--- config.mk ---
export PLATFORM = asap7
export DESIGN_NAME = joint_stepdir_in_flat
export DESIGN_NICKNAME = d
export VERILOG_FILES = /design/src/rtl/joint_stepdir_in_if.sv /design/src/rtl/joint_stepdir_in.sv /design/src/flat_wrapper.sv
export SDC_FILE = /design/constraint.sdc
export NUM_CORES = 1
export LEC_CHECK = 0
export ABC_CLOCK_PERIOD_IN_PS = 500
export BUFFER_PORTS_ARGS = -buffer_cell BUFx2_ASAP7_75t_R
export CORE_MARGIN = 1
export CORE_UTILIZATION = 55
export CORNER = BC
export DETAILED_ROUTE_END_ITERATION = 7
export PLACE_DENSITY_LB_ADDON = 0.05
export RECOVER_POWER = 100
export SYNTH_ARGS = -nofsm -noshare
export SYNTH_HDL_FRONTEND = slang
export SYNTH_SLANG_ARGS = --single-unit
--- constraint.sdc ---
# times in ps, capacitances in fF
create_clock -name clk -period 500 [get_ports clk]
set_input_delay 75 -clock clk [delete_from_list [all_inputs] [get_ports clk]]
set_output_delay 75 -clock clk [all_outputs]
set_load 10 [all_outputs]
--- src/rtl/joint_stepdir_in_if.sv ---
// Step/direction decoder signal bundle: pin inputs, position preset and the
// decoded position/rate outputs.
interface joint_stepdir_in_if;
  logic               jointEnable;
  logic               STP;
  logic               DIR;
  logic               load;
  logic signed [31:0] loadValue;
  logic signed [31:0] position;
  logic signed [31:0] jointFreqCmd;
  logic               stepPulse;
  logic               rateValid;

  modport master (
    output jointEnable, STP, DIR, load, loadValue,
    input  position, jointFreqCmd, stepPulse, rateValid
  );

  modport slave (
    input  jointEnable, STP, DIR, load, loadValue,
    output position, jointFreqCmd, stepPulse, rateValid
  );
endinterface

--- src/rtl/joint_stepdir_in.sv ---
// Step/direction input decoder: synchronizes and filters STP/DIR, accumulates
// a signed position and converts the measured step period to a generator command.
//
// state    | meaning
// ---------+----------------------------------------------------------
// ST_IDLE  | no reference edge yet (or timed out / disabled); rate = 0
// ST_ARMED | pc counts clocks since the last step; next step gives a rate
module joint_stepdir_in #(
  parameter int unsigned FILTER  = 2,
  parameter int unsigned TIMEOUT = 10_000_000
) (
  input logic               clk,
  input logic               rst,
  joint_stepdir_in_if.slave bus
);

  typedef enum logic {
    ST_IDLE  = 1'b0,
    ST_ARMED = 1'b1
  } state_e;

  localparam int unsigned   FW       = $clog2(FILTER + 2);
  localparam logic [FW-1:0] FLT_LAST = FW'(FILTER);
  localparam logic [31:0]   PC_MAX   = 32'(TIMEOUT);

  logic               stp_s1_q, stp_s2_q;
  logic               dir_s1_q, dir_s2_q;
  logic               stpf_q, stpf_d;
  logic [FW-1:0]      flt_cnt_q, flt_cnt_d;
  logic               step_evt;
  logic signed [31:0] pos_q, pos_d;
  logic               pulse_q, pulse_d;
  logic signed [31:0] cmd_q, cmd_d;
  logic               valid_q, valid_d;
  logic [31:0]        pc_q, pc_d;
  logic [31:0]        half, mag;
  state_e             state_q, state_d;

  // The level flips on the (FILTER+1)th consecutive differing sample, and the
  // step is taken on that same edge, so pin-to-output latency is FILTER+3 clocks.
  always_comb begin
    stpf_d    = stpf_q;
    flt_cnt_d = '0;
    step_evt  = 1'b0;
    if (stp_s2_q != stpf_q) begin
      if (flt_cnt_q == FLT_LAST) begin
        stpf_d   = stp_s2_q;
        step_evt = stp_s2_q & bus.jointEnable;
      end else begin
        flt_cnt_d = flt_cnt_q + 1'b1;
      end
    end
  end

  always_comb begin
    pos_d   = pos_q;
    pulse_d = step_evt;
    if (bus.load) begin
      pos_d = bus.loadValue;
    end else if (step_evt) begin
      pos_d = dir_s2_q ? pos_q + 32'sd1 : pos_q - 32'sd1;
    end
  end

  // Inverse of the generator mapping period = 2(N+1); never emit 0 (= stop).
  assign half = pc_q >> 1;
  assign mag  = (half > 32'd1) ? half - 32'd1 : 32'd1;

  always_comb begin
    state_d = state_q;
    pc_d    = pc_q;
    cmd_d   = cmd_q;
    valid_d = valid_q;
    if (!bus.jointEnable) begin
      state_d = ST_IDLE;
      cmd_d   = '0;
      valid_d = 1'b0;
    end else begin
      case (state_q)
        ST_IDLE: begin
          cmd_d   = '0;
          valid_d = 1'b0;
          if (step_evt) begin
            pc_d    = 32'd1;
            state_d = ST_ARMED;
          end
        end
        ST_ARMED: begin
          if (step_evt) begin
            cmd_d   = dir_s2_q ? $signed(mag) : -$signed(mag);
            valid_d = 1'b1;
            pc_d    = 32'd1;
          end else if (pc_q >= PC_MAX) begin
            cmd_d   = '0;
            valid_d = 1'b0;
            state_d = ST_IDLE;
          end else begin
            pc_d = pc_q + 32'd1;
          end
        end
        default: state_d = ST_IDLE;
      endcase
    end
  end

  always_ff @(posedge clk or posedge rst) begin
    if (rst) begin
      stp_s1_q  <= 1'b0;
      stp_s2_q  <= 1'b0;
      dir_s1_q  <= 1'b0;
      dir_s2_q  <= 1'b0;
      stpf_q    <= 1'b0;
      flt_cnt_q <= '0;
      pos_q     <= '0;
      pulse_q   <= 1'b0;
      cmd_q     <= '0;
      valid_q   <= 1'b0;
      pc_q      <= '0;
      state_q   <= ST_IDLE;
    end else begin
      stp_s1_q  <= bus.STP;
      stp_s2_q  <= stp_s1_q;
      dir_s1_q  <= bus.DIR;
      dir_s2_q  <= dir_s1_q;
      stpf_q    <= stpf_d;
      flt_cnt_q <= flt_cnt_d;
      pos_q     <= pos_d;
      pulse_q   <= pulse_d;
      cmd_q     <= cmd_d;
      valid_q   <= valid_d;
      pc_q      <= pc_d;
      state_q   <= state_d;
    end
  end

  assign bus.position     = pos_q;
  assign bus.jointFreqCmd = cmd_q;
  assign bus.stepPulse    = pulse_q;
  assign bus.rateValid    = valid_q;

endmodule

--- src/flat_wrapper.sv ---
// flat-port wrapper written by rule: the top's interface ports become plain ports
module joint_stepdir_in_flat 
#(
  parameter int unsigned FILTER  = 2,
  parameter int unsigned TIMEOUT = 10_000_000
)
  (clk, rst, bus_jointEnable, bus_STP, bus_DIR, bus_load, bus_loadValue, bus_position, bus_jointFreqCmd, bus_stepPulse, bus_rateValid);
  joint_stepdir_in_if bus_i ();
  input logic clk;
  input logic rst;
  input wire logic [$bits(bus_i.jointEnable)-1:0] bus_jointEnable;
  input wire logic [$bits(bus_i.STP)-1:0] bus_STP;
  input wire logic [$bits(bus_i.DIR)-1:0] bus_DIR;
  input wire logic [$bits(bus_i.load)-1:0] bus_load;
  input wire logic [$bits(bus_i.loadValue)-1:0] bus_loadValue;
  output wire logic [$bits(bus_i.position)-1:0] bus_position;
  output wire logic [$bits(bus_i.jointFreqCmd)-1:0] bus_jointFreqCmd;
  output wire logic [$bits(bus_i.stepPulse)-1:0] bus_stepPulse;
  output wire logic [$bits(bus_i.rateValid)-1:0] bus_rateValid;
  assign bus_i.jointEnable = bus_jointEnable;
  assign bus_i.STP = bus_STP;
  assign bus_i.DIR = bus_DIR;
  assign bus_i.load = bus_load;
  assign bus_i.loadValue = bus_loadValue;
  assign bus_position = bus_i.position;
  assign bus_jointFreqCmd = bus_i.jointFreqCmd;
  assign bus_stepPulse = bus_i.stepPulse;
  assign bus_rateValid = bus_i.rateValid;
  joint_stepdir_in #(.FILTER(FILTER), .TIMEOUT(TIMEOUT)) u_core (.clk(clk), .rst(rst), .bus(bus_i));
endmodule
# Word-level counts from Yosys, hierarchy flattened
# Cells that the tools add are included.
# word_totals
output_inout_bits,66
reg_bits,106
in_bits,38
# classes
bitwise_logic,2
eq_ne,5
magnitude_cmp,2
n_addsub,6
n_mux,26
reduce_logical,3
# ops
operator,count
32-bit two-way mux,11
32-bit case mux with 2 select lines,2
"32-bit by 1-bit adder with 32-bit output, second input constant",1
"32-bit by 2-bit adder with 32-bit output, second input constant",1
"32-bit by 24-bit greater-or-equal comparator with 1-bit output, second input constant",1
32-bit negator,1
"31-bit by 1-bit subtractor with 32-bit output, second input constant",1
"32-bit by 2-bit subtractor with 32-bit output, second input constant",1
"31-bit by 1-bit greater-than comparator with 1-bit output, second input constant",1
1-bit two-way mux,9
2-bit two-way mux,2
"4-bit by 3-bit inequality test with 1-bit output, second input constant",1
1-bit case mux with 2 select lines,2
"3-bit by 2-bit inequality test with 1-bit output, second input constant",1
3-bit AND reduction,1
"2-bit by 1-bit adder with 2-bit output, second input constant",1
"2-bit == test, second input constant",1
"2-bit by 1-bit inequality test with 1-bit output, second input constant",1
2-bit AND reduction,1
2-bit nonzero test,1
1-bit AND,1
1-bit inequality test,1
1-bit inverter,1

# Logic depth before layout (Yosys ltp)
# Gate-level depths: netlist of the first run.
# depth
word_depth,7
depth_mapped,15
mapped_depth_nobuf,11

# Worst setup path before layout of the first run
# OpenSTA, ideal clock, no wires.
# synth_timing
path_kind,reg2reg
from,register u_core.dir_s2_q
to,register u_core.pos_q[28] (netlist: u_core.bus.position[28])
setup_time_ps,14.7
period_less_slack_ps,405.9
t_arrival_ps,391.3
slack_ps,94.1
path_stages_with_launch,16
n_path_buf,4
cell_sequence,DFFASRHQNx1 > BUFx2 > INVx1 > BUFx2 > BUFx2 > BUFx2 > FAx1 > INVx1 > OR4x1 > OA221x2 > OA31x2 > AO21x1 > OR4x1 > AND2x2 > XNOR2x2 > OA21x2
# synth_via
elab_chain_len,3
# synth_rtl
element,line,source
start: declaration,joint_stepdir_in.sv:27,"logic dir_s1_q, dir_s2_q;"
start signal: assignment,joint_stepdir_in.sv:124,dir_s2_q <= dir_s1_q;
32-bit two-way mux,joint_stepdir_in.sv:61,pos_d = dir_s2_q ? pos_q + 32'sd1 : pos_q - 32'sd1;
32-bit two-way mux,joint_stepdir_in.sv:60,end else if (step_evt) begin
32-bit two-way mux,joint_stepdir_in.sv:58,if (bus.load) begin
end signal: assignment,joint_stepdir_in.sv:127,pos_q <= pos_d;
end: declaration,joint_stepdir_in.sv:31,"logic signed [31:0] pos_q, pos_d;"
# No other way between the ends. The select of a mux whose other input is x is not followed.
# A chain may end at the register's enable or synchronous reset.

# Worst setup path in the final report of the first run
# layout_timing
from,register u_core.dir_s2_q
to,register u_core.pos_q[26] (netlist: u_core.bus.position[26])
# Same word-level chain as after synthesis.

==> PnR_summary.wiki, run 1 <==
{| class="wikitable"
! Metric !! Value
|-
| Status || complete, but fails checks
|-
| Violated checks || capacitance limit, slew limit
|-
| Period utilisation layout || 83.5%
|-
| Leakage power || around 76 nW
|-
| Number of instances resized during post-cts repair || 0
|-
| Post-layout net count || 1156
|-
| Worst-path cell with the longest stage delay || BUFx2
|-
| Arrival time of the worst setup path || roughly 460 ps
|-
| Worst path most repeated cell || AO21x1
|-
| GRT Residual Overflow || 0
|-
| Number of iterations in the first detailed-routing pass || 4
|-
| Critical path data required time || ~540 ps
|-
| Clock transition at the register clock pins on the worst setup and hold paths after CTS || between 20 and 30 ps
|-
| Crit-path max FO || a little under 100
|-
| Area of the die || 292 um2
|-
| Minimum clock period after layout || about 420 ps
|-
| Proportion of synthesized chip area in sequential cells || between 30% and 40%
|-
| Clock Root Buffer || BUFx4
|-
| Number of warnings reported in the yosys synthesis log || 1
|-
| Maximum vdd drop || about 0.0026 V
|-
| Hold-fix buffer count after cts || 0
|-
| All-Layer GR Usage || between 10% and 20%
|-
| Global-route wire length before repair || ~4200 um
|-
| Clock tree from TritonCTS || done
|-
| Start-to-end type of the worst setup path || flip-flop to flip-flop
|-
| Top-level I/O count || approximately 100
|-
| DRC marker count from the first detailed-route iteration || ~260
|-
| Final Util || between 60% and 70%
|-
| Area contributors post-synth || DFFASRHQNx1 (32%), XNOR2x2 (9.0%), AND2x2 (5.2%)
|-
| Number of post-CTS setup repair buffers || 0
|-
| Half-perimeter wire length after placement || 1900 um
|-
| Highest achievable clock rate || approximately 2.4 GHz
|-
| Largest buffer count on any clock path || 2
|-
| Critical path's largest stage delay || about 100 ps
|-
| Total power after layout || ~1.2 mW
|-
| Area of the placeable core || around 220 um2
|-
| Post-Syn Area || between 100 and 150 um2
|-
| Total wire length || roughly 2600 um
|-
| Post-synthesis cell count || 977
|-
| Number of global-route vias before repair || approximately 8300
|-
| Via count normalized by instance count || 7.86
|-
| Starting utilization of the core area || approximately 56%
|-
| Synth area leader || DFFASRHQNx1
|-
| Horizontal extent of the die || around 17 um
|-
| Max capacitance violation total || 1
|-
| Combined buffer and inverter count along the critical path || 2
|-
| Distinct cell type count of the synthesized netlist || 46
|-
| Post-synth top flop || DFFASRHQNx1
|-
| Number of buffers added by the clock tree synthesis step || 9
|-
| Hold_ws || a little under 20 ps
|-
| Max-slew headroom at the worst pin || -38.8%
|-
| Mean instance size in the synthesized netlist || between 0.1 and 0.15 um2
|-
| Most frequently used cell type in the post-synthesis netlist || INVx1
|-
| Quantity of I/O buffers inserted on ports || between 100 and 150
|-
| Commonest cells in the synthesized netlist || INVx1 (111), DFFASRHQNx1 (106), AND2x2 (74), AO21x1 (74), BUFx2 (73)
|-
| Largest net degree at the start of global routing || 107
|-
| Global placement routability congestion || approximately 0.59
|-
| Synth Register Bits || between 100 and 150
|-
| Die span in y || between 15 and 20 um
|-
| Remaining antenna violation count after routing || 0
|-
| Layout Area Growth over Synthesis || 8.71%
|-
| Worst Tran Pin Value || between 400 and 500 ps
|-
| Count of unresolved DRC violations after routing || 0
|-
| Count of standard-cell rows || between 50 and 60
|-
| Clock H-tree levels || 3
|-
| Setup violations, final || 0
|-
| Crit start category || flip-flop
|-
| Post-route standard cell area excluding fillers || 136 um2
|-
| Later-pin clock latency in the skew report || about 51 ps
|-
| Number of inserted diodes || 0
|-
| Post-DP Area || 135 um2
|-
| Routed wire per std cell || 2.15 um
|-
| Number of hold violations in the final report || 0
|-
| Total clock sinks || about 110
|-
| CP Capture Type || flip-flop
|-
| Class of the tightest hold or removal check || input port to flip-flop
|-
| Share of flip-flops with an asynchronous set or reset after synthesis || 100%
|-
| RSZ-0062 raised after global routing || false
|-
| Routed vias || 9680
|-
| Clock skew || between 5 and 6 ps
|-
| Top-area cell type share of the netlist area || 32.1%
|-
| Series of cell instances along the critical path || BUFx2, AND5x1, INVx1, AO22x1, AO21x1, OA22x2, OR3x1, AO21x1, XNOR2x2, AO21x1
|-
| Fraction of final layout cells sized beyond drive strength 1 || roughly 32%
|-
| Number of inserted filler cells in the final layout || about 1400
|-
| Max Transition Viols Final || around 190
|-
| Cell Pwr Density || approximately 8900 nW/um2
|-
| Largest delay share family, worst path || buffers and inverters
|-
| Setup TNS after final layout || 0 ps
|}
[registers in the layout, indices dropped and copies added, names as in the netlist]
signal / flops
u_core.stp_s2_q: 1
u_core.dir_s1_q: 1
u_core.bus.jointFreqCmd: 32
u_core.dir_s2_q: 1
u_core.bus.rateValid: 1
u_core.flt_cnt_q: 2
u_core.bus.position: 32
u_core.stpf_q: 1
u_core.stp_s1_q: 1
u_core.pc_q: 32
u_core.state_q: 1
u_core.bus.stepPulse: 1
[placed cells by master (no fill, tap or decap), drive strengths merged, types with 19 or more instances in the layout]
cell / n
OR3: 39
NAND2: 44
TIEHI: 106
OR4: 29
AND2: 74
BUF: 121
AO21: 74
OR5: 25
AND4: 52
AND3: 55
OA21: 36
NOR2: 19
INV: 115
AND5: 22
OR2: 19
AO32: 29
DFFASRHQN: 106
XNOR2: 71
[layout make-up]
cell class                 instances  area [um2]  share of cell area, %
multi-input combinational        673        73.4                   54.0
timing repair buffer             109        7.98                   5.87
clock buffer                      12        1.34                  0.987
tie                              106        4.64                   3.41
clock inverter                     3       0.277                  0.204
sequential                       106        40.2                   29.6
inverter                         112        4.90                   3.60
tap                              110        3.21                   2.36
[power breakdown]
part | total, mW | switching [mW] | internal (mW)
clock | 0.175 | 0.107 | 0.0681
sequential | 0.476 | 0.153 | 0.323
combinational | 0.564 | 0.265 | 0.299
[routing by layer]
| layer | vias up | wire [um] | GRT usage, % |
|---|---|---|---|
| M1 | 3600 | - | - |
| M2 | 5312 | 1100 | 30.2 |
| M3 | 697 | 1180 | 19.5 |
| M4 | 71 | 301 | 2.46 |
| M5 | 0 | 68 | 2.57 |
| M6 | 0 | 0 | 0 |
| M7 | - | 0 | 0 |
[through the flow]
step	setup WS (ps)	std cells
floorplan	94.1	1082
global placement	128	1216
detailed placement	126	1216
CTS	121	1231
global route	61.5	1231
finish	82.4	1231
[worst register-to-register path: stages (launching register included)]
cell and delay [ps]:
DFFASRHQNx1 49, BUFx2 103, AND5x1 107, INVx1 6, AO22x1 19, AO21x1 19, OA22x2 27, OR3x1 24
AO21x1 18, XNOR2x2 21, AO21x1 13
[path summary, 6_finish.rpt]
path / startpoint / to / slack [ps] / cells after the start
max: u_core.dir_s2_q / u_core.bus.position[26] / 82 / 10
min: bus_DIR / u_core.dir_s1_q / 19 / 1
max reg2reg: u_core.dir_s2_q / u_core.bus.position[26] / 82 / 10
min reg2reg: u_core.dir_s1_q / u_core.dir_s2_q / 32 / 1
max in group asynchronous: rst / u_core.pc_q[12] / 284 / 3
min in group asynchronous: rst / u_core.bus.position[30] / 97 / 3
[cells by family after synthesis]
group / Yosys count / synth area share [%]
buf+inv: 197 / 9.10
flops: 106 / 32.1
compound gates: 191 / 16.5
other cells: 1 / 0.0350
simple gates: 394 / 30.9
fa+ha+maj: 1 / 0.163
xor+xnor: 87 / 11.2
Note: power is estimated with default switching activity, not from simulation.
==> inputs of run 2 (changes only) <==
- ABC_AREA: unset -> 1
- ABC_CLOCK_PERIOD_IN_PS: 500 -> 440
- clock period: 500 -> 440 ps (I/O delays scaled with it)
==> run 2 against run 1 <==
Net effect: the flow finishes with violations (slew limit); cell area increased by 8.4%; clock-buffer cell count down 1; largest cell class unchanged; critical path type unchanged; worst hold slack worse by 8.2 ps; sequential share of layout area is 2.3 points lower; global-route usage shrank 0.42 points.
==> PnR_summary.wiki, run 2 <==
{| class="wikitable"
! Metric !! Value
|-
| Arrival time of the worst setup path || ~440 ps
|-
| Most frequently used cell type in the post-synthesis netlist || INVx1
|-
| All-Layer GR Usage || a little over a tenth
|-
| Top-level I/O count || approximately 100
|-
| Layout Area Growth over Synthesis || 10.4%
|-
| Number of global-route vias before repair || between 8000 and 9000
|-
| Hold-fix buffer count after cts || 0
|-
| Maximum vdd drop || between 0.003 and 0.004 V
|-
| CP Capture Type || flip-flop
|-
| Count of unresolved DRC violations after routing || 0
|-
| M4 wire length || around 240 um
|-
| Fraction of final layout cells sized beyond drive strength 1 || 28.1%
|-
| Area contributors post-synth || DFFASRHQNx1 (30%), NAND2x1 (7.7%), XOR2x2 (6.4%)
|-
| Horizontal extent of the die || approximately 18 um
|-
| Minimum clock period after layout || 400 ps
|-
| Global placement routability congestion || just over 0.6
|-
| Worst Tran Pin Value || approximately 350 ps
|-
| Share of flip-flops with an asynchronous set or reset after synthesis || 100%
|-
| Number of instances resized during post-cts repair || 0
|-
| Fraction of M4 tracks used by global routing || between 2 and 2.5%
|-
| Largest buffer count on any clock path || 2
|-
| Starting utilization of the core area || between 50 and 60%
|-
| Cell Pwr Density || between 10000 and 15000 nW/um2
|-
| Launching point of the worst reg2reg path || u_core.pc_q[7]
|-
| Max-slew headroom at the worst pin || -9.65%
|-
| Worst-path cell with the longest stage delay || DFFASRHQNx1
|-
| Post-DP Area || 146 um2
|-
| Worst-case reg-to-reg path depth || 14
|-
| Most common cell after layout, fill and taps aside || INVx1
|-
| Complex-gate fraction of the synthesized area || a little under a quarter
|-
| Worst path most repeated cell || NAND2x1
|-
| Clock skew || between 4 and 5 ps
|-
| Startpoint of the worst setup timing path || u_core.pc_q[7]
|-
| Area share of fa/ha/maj cells after synthesis || 0.153%
|-
| Number of inserted diodes || 0
|-
| Global-route wire length before repair || 4290 um
|-
| Area of combinational cells with multiple inputs || 82.0 um2
|-
| Combined flip-flop and latch cell area || 40.2 um2
|-
| RSZ-0062 raised after global routing || false
|-
| Setup violations, final || 0
|-
| Layer with the highest usage after global routing || M2
|-
| Largest delay share family, worst path || simple AND/OR/NAND/NOR gates
|-
| Die span in y || 17.6 um
|-
| Clock transition at the register clock pins on the worst setup and hold paths after CTS || 25 ps
|-
| Post-Syn Area || 133 um2
|-
| Register-to-register path setup slack || about 40 ps
|-
| GRT Residual Overflow || 0
|-
| DRC marker count from the first detailed-route iteration || ~220
|-
| Crit-path max FO || 27
|-
| Post-route standard cell area excluding fillers || around 150 um2
|-
| Crit start category || flip-flop
|-
| Max capacitance violation total || 0
|-
| Setup TNS after final layout || 0 ps
|-
| Start-to-end type of the worst setup path || flip-flop to flip-flop
|-
| Class of the tightest hold or removal check || input port to flip-flop
|-
| Post-layout net count || roughly 1300
|-
| Proportion of synthesized chip area in sequential cells || 30.1%
|-
| Critical path data required time || roughly 480 ps
|-
| Distinct cell type count of the synthesized netlist || 42
|-
| M2 global-route usage || between 20 and 30%
|-
| Number of buffers added by the clock tree synthesis step || 9
|-
| Combined buffer and inverter count along the critical path || 2
|-
| Critical path's largest stage delay || 60 ps
|-
| Capture point of the worst path || u_core.bus.jointFreqCmd[26]
|-
| Number of warnings reported in the yosys synthesis log || 1
|-
| Max Transition Viols Final || 37
|-
| M3 track demand over resource || around a fifth
|-
| Series of cell instances along the critical path || NAND2x1, NOR2x1, NAND2x1, AOI21x1, NAND2x2, INVx4, AOI21x1, NOR2x1, NAND2x1, INVx1, NAND3x1, OAI21x1, AO21x1, OAI21x1
|-
| Clock Root Buffer || BUFx4
|-
| Mean instance size in the synthesized netlist || 0.124 um2
|-
| Total clock sinks || 106
|-
| Status || complete, but fails checks
|-
| Count of standard-cell rows || 57
|-
| Commonest cells in the synthesized netlist || INVx1 (170), NAND2x1 (117), DFFASRHQNx1 (106)
|-
| Clock H-tree levels || 3
|-
| Leading cell types in the layout, fill and taps excluded || INVx1 (171), NAND2x1 (120), BUFx2 (109)
|-
| Half-perimeter wire length after placement || 2120 um
|-
| Synth Register Bits || about 110
|-
| Routed vias || approximately 9500
|-
| Remaining antenna violation count after routing || 0
|-
| Highest achievable clock rate || ~2.5 GHz
|-
| Later-pin clock latency in the skew report || just over 50 ps
|-
| Area of the die || 309 um2
|-
| Number of hold violations in the final report || 0
|-
| Simple-Gate Fraction of Synth Area || 27.1%
|-
| M2 wire length || 1150 um
|-
| Routed wire per std cell || around 1.9 um
|-
| Post-synthesis cell count || 1080
|-
| Via count normalized by instance count || around 6.9
|-
| Reg2Reg Capture Point || u_core.bus.jointFreqCmd[26]
|-
| Number of inserted filler cells in the final layout || roughly 1400
|-
| Violated checks || slew limit
|-
| Quantity of I/O buffers inserted on ports || a little over 100
|-
| Clock tree from TritonCTS || done
|-
| Combinational family with the most area after synthesis || simple AND/OR/NAND/NOR gates
|-
| XOR/XNOR share of the synthesized area || 11.5%
|-
| Leakage power || 80.8 nW
|-
| Synth area leader || DFFASRHQNx1
|-
| Number of iterations in the first detailed-routing pass || 4
|-
| Total wire length || approximately 2700 um
|-
| Area of the placeable core || around 240 um2
|-
| Largest net degree at the start of global routing || between 60 and 70
|-
| Post-synth top flop || DFFASRHQNx1
|-
| Top-area cell type share of the netlist area || ~30%
|-
| Count of cell instances traversed by the critical path || 14
|-
| Number of post-CTS setup repair buffers || 0
|-
| Period utilisation layout || between 90% and 100%
|-
| M3 wire length || 1230 um
|}
## run 2: worst min path at each step
stage	start	to	slack (ps)	cells after the start
final	bus_STP	u_core.stp_s1_q	11	1
after global routing	bus_STP	u_core.stp_s1_q	8	1
after CTS	bus_STP	u_core.stp_s1_q	9	1
after detailed placement	u_core.stp_s1_q	u_core.stp_s2_q	32	1
after global placement	u_core.dir_s1_q	u_core.dir_s2_q	31	1
after floorplan	u_core.dir_s1_q	u_core.dir_s2_q	31	1
## run 2: layout make-up
class,count,share of cell area [%]
timing repair buffer,111,5.52
tap,114,2.26
tie,106,3.15
clock inverter,4,0.228
sequential,106,27.3
multi-input combinational,761,55.7
clock buffer,11,0.792
inverter,172,5.14
## run 2: cells by family (layout without fill, tap and decap cells)
group | Yosys count | count (layout)
buffers and inverters | 212 | 298
other | 1 | 106
AOI/OAI and AO/OA | 279 | 279
DFF | 106 | 106
xor gates and xnor gates | 96 | 96
adders and majority gates | 1 | 1
and+or+nand+nor | 385 | 385
## run 2: report_power, final
group,leakage (nW),internal (mW),switching (mW),total (mW)
Clock,1.13,0.0683,0.123,0.192
Combinational,68.2,0.407,0.520,0.927
Sequential,11.5,0.319,0.0805,0.400
## run 2: per-stage QoR
step | setup WS (ps) | power, mW | instances | hold slack, ps | utilization (%)
6_report | 40.1 | 1.52 | 1385 | 11.2 | 61.8
5_1_grt | 20.5 | 1.58 | 1385 | 7.53 | 61.8
4_1_cts | 61.3 | 1.53 | 1385 | 9.04 | 62.0
3_5_place_dp | 63.7 | 1.34 | 1370 | 31.6 | 61.4
3_3_place_gp | 69.2 | 1.34 | 1370 | 31.3 | 61.4
2_1_floorplan | 125 | 1.25 | 1185 | 30.8 | -
## run 2: routing by layer
| metal | share of wire (%) | vias to the layer above |
|---|---|---|
| M1 | - | 3755 |
| M2 | 43 | 5182 |
| M3 | 46 | 490 |
| M4 | 8.8 | 70 |
| M5 | 1.9 | 0 |
| M6 | 0 | 0 |
| M7 | 0 | - |
==> inputs of run 3 (changes only) <==
- PLACE_DENSITY: unset -> 0.77
- PLACE_DENSITY_LB_ADDON: 0.05 -> unset
==> run 3 against run 2 <==
Net effect: cell count about the same; largest power group unchanged; utilization about the same; the run ends with capacitance limit, slew limit unresolved; clock skew up 0.59 ps; routed wire length down 2.5%; sequential power about the same; setup slack better by 18 ps; highest routed layer unchanged; critical path type unchanged; global-route usage down 0.23 points; clock-buffer cell count unchanged.
==> PnR_summary.wiki, run 3 (synthesis results as in run 2) <==
{| class="wikitable"
! Metric !! Value
|-
| Area of the die || approximately 310 um2
|-
| Max capacitance violation total || 1
|-
| Number of inserted diodes || 0
|-
| Violated checks || capacitance limit, slew limit
|-
| Fraction of final layout cells sized beyond drive strength 1 || ~28%
|-
| Total clock sinks || 106
|-
| Clock transition at the register clock pins on the worst setup and hold paths after CTS || between 20 and 30 ps
|-
| Worst hold start || bus_STP
|-
| Final Util || between 60% and 70%
|-
| Global-route wire length before repair || between 4000 and 5000 um
|-
| Cell count after placement || 1368
|-
| Count of placed standard cells in the final layout, fillers left out || about 1400
|-
| Clock H-tree levels || 3
|-
| Count of cell instances traversed by the critical path || 14
|-
| All-Layer GR Usage || between 10% and 20%
|-
| Start-to-end type of the worst setup path || flip-flop to flip-flop
|-
| Cell Pwr Density || 10400 nW/um2
|-
| Max Transition Viols Final || between 100 and 150
|-
| Layer with the highest usage after global routing || M2
|-
| Series of cell instances along the critical path || NAND2x1, NOR2x1, NAND2x1, AOI21x1, NAND2x2, INVx4, AOI21x1, NOR2x1, NAND2x1, INVx1, NAND3x1, OAI21x1, AO21x1, OAI21x1
|-
| Half-perimeter wire length after placement || between 2000 and 2500 um
|-
| Largest buffer count on any clock path || 2
|-
| Count of standard-cell rows || 57
|-
| Clock Root Buffer || BUFx4
|-
| Layout Area Growth over Synthesis || 10.5%
|-
| Worst Tran Pin Value || 552 ps
|-
| Crit-path max FO || 27
|-
| Setup violations, final || 0
|-
| Area of the placeable core || about 240 um2
|-
| Starting utilization of the core area || ~56%
|-
| Later-pin clock latency in the skew report || 52 ps
|-
| Number of instances resized during post-cts repair || 0
|-
| Quantity of I/O buffers inserted on ports || about 100
|-
| Horizontal extent of the die || 17.6 um
|-
| Maximum vdd drop || 0.00288 V
|-
| Remaining antenna violation count after routing || 0
|-
| Critical path data required time || around 480 ps
|-
| Number of inserted filler cells in the final layout || roughly 1400
|-
| Number of post-CTS setup repair buffers || 0
|-
| Period utilisation layout || 86.7%
|-
| Number of iterations in the first detailed-routing pass || 4
|-
| Largest net degree at the start of global routing || between 100 and 150
|-
| RSZ-0062 raised after global routing || false
|-
| Top-level I/O count || around 100
|-
| Max-slew headroom at the worst pin || -72.6%
|-
| Startpoint of the worst setup timing path || u_core.pc_q[7]
|-
| Total wire length || between 2000 and 3000 um
|-
| Leakage power || between 80 and 90 nW
|-
| Crit start category || flip-flop
|-
| Leading cell types in the layout, fill and taps excluded || INVx1 (170), NAND2x1 (120), BUFx2 (106), DFFASRHQNx1 (106), TIEHIx1 (106)
|-
| Launching point of the worst reg2reg path || u_core.pc_q[7]
|-
| Combined buffer and inverter count along the critical path || 2
|-
| M2 global-route usage || 26.6%
|-
| Global placement routability congestion || approximately 0.61
|-
| Largest delay share family, worst path || simple AND/OR/NAND/NOR gates
|-
| Clock tree from TritonCTS || done
|-
| M3 track demand over resource || 20.7%
|-
| Minimum clock period after layout || between 300 and 400 ps
|-
| CP Capture Type || flip-flop
|-
| Register-to-register path setup slack || 58 ps
|-
| Die span in y || approximately 18 um
|-
| DRC marker count from the first detailed-route iteration || around 190
|-
| Highest achievable clock rate || between 2 and 3 GHz
|-
| Worst-path cell with the longest stage delay || DFFASRHQNx1
|-
| Number of hold violations in the final report || 0
|-
| Reg2Reg Capture Point || u_core.bus.jointFreqCmd[26]
|-
| Worst-case reg-to-reg path depth || 14
|-
| Setup TNS after final layout || 0 ps
|-
| Hold_ws || roughly 9.9 ps
|-
| Arrival time of the worst setup path || ~420 ps
|-
| Clock skew || slightly above 5 ps
|-
| Most common cell after layout, fill and taps aside || INVx1
|-
| Status || complete, but fails checks
|-
| Worst path most repeated cell || NAND2x1
|-
| Number of buffers added by the clock tree synthesis step || 9
|-
| Capture point of the worst path || u_core.bus.jointFreqCmd[26]
|-
| Routed vias || ~9500
|-
| Via count normalized by instance count || 6.85
|-
| Hold-fix buffer count after cts || 0
|-
| Critical path's largest stage delay || 61 ps
|-
| Class of the tightest hold or removal check || input port to flip-flop
|-
| GRT Residual Overflow || 0
|-
| Fraction of M4 tracks used by global routing || slightly below 2%
|-
| Post-layout net count || 1304
|-
| Count of unresolved DRC violations after routing || 0
|-
| Routed wire per std cell || about 1.9 um
|-
| Number of global-route vias before repair || 8891
|}
-- run 3: final cells by class --
cell class,count,area [um2],share of cell area [%]
multi-input combinational,761,82.0,55.6
clock inverter,5,0.437,0.297
sequential,106,40.2,27.3
tap,114,3.32,2.25
timing repair buffer,109,7.99,5.42
tie,106,4.64,3.15
clock buffer,11,1.27,0.860
inverter,172,7.58,5.14
-- run 3: through the flow --
stage	cell area (um2)	setup WS (ps)	total power, mW
floorplan	138	125	1.25
global placement	146	81.1	1.33
detailed placement	146	76.8	1.33
CTS	148	75.1	1.54
global route	147	38.3	1.58
finish	147	58.3	1.53
-- run 3: worst reg2reg max path: cells and delay by family (launching register included) --
family	cells	stage delay (ps)
AO/OA/AOI/OAI	5	87
AND/OR/NAND/NOR	7	166
flip-flops	1	61
buffers and inverters	2	56
-- run 3: how the worst min path moves through the flow --
stage | endpoint | slack (ps) | depth (start not counted)
global placement | u_core.dir_s2_q | 31 | 1
detailed placement | u_core.stp_s2_q | 32 | 1
floorplan | u_core.dir_s2_q | 31 | 1
CTS | u_core.dir_s1_q | 9 | 1
global route | u_core.dir_s1_q | 8 | 1
finish | u_core.stp_s1_q | 10 | 1
-- run 3: layer usage --
metal  vias up  wire (um)
M1        3752          -
M2        5193       1080
M3         468       1250
M4          66        222
M5           0         57
M6           0          0
M7           -          0
-- run 3: power breakdown --
part           internal [mW]  total [mW]  switching, mW
logic                  0.401       0.920          0.519
registers              0.320       0.402         0.0813
clock network         0.0776       0.207          0.130
total                  0.799        1.53          0.730
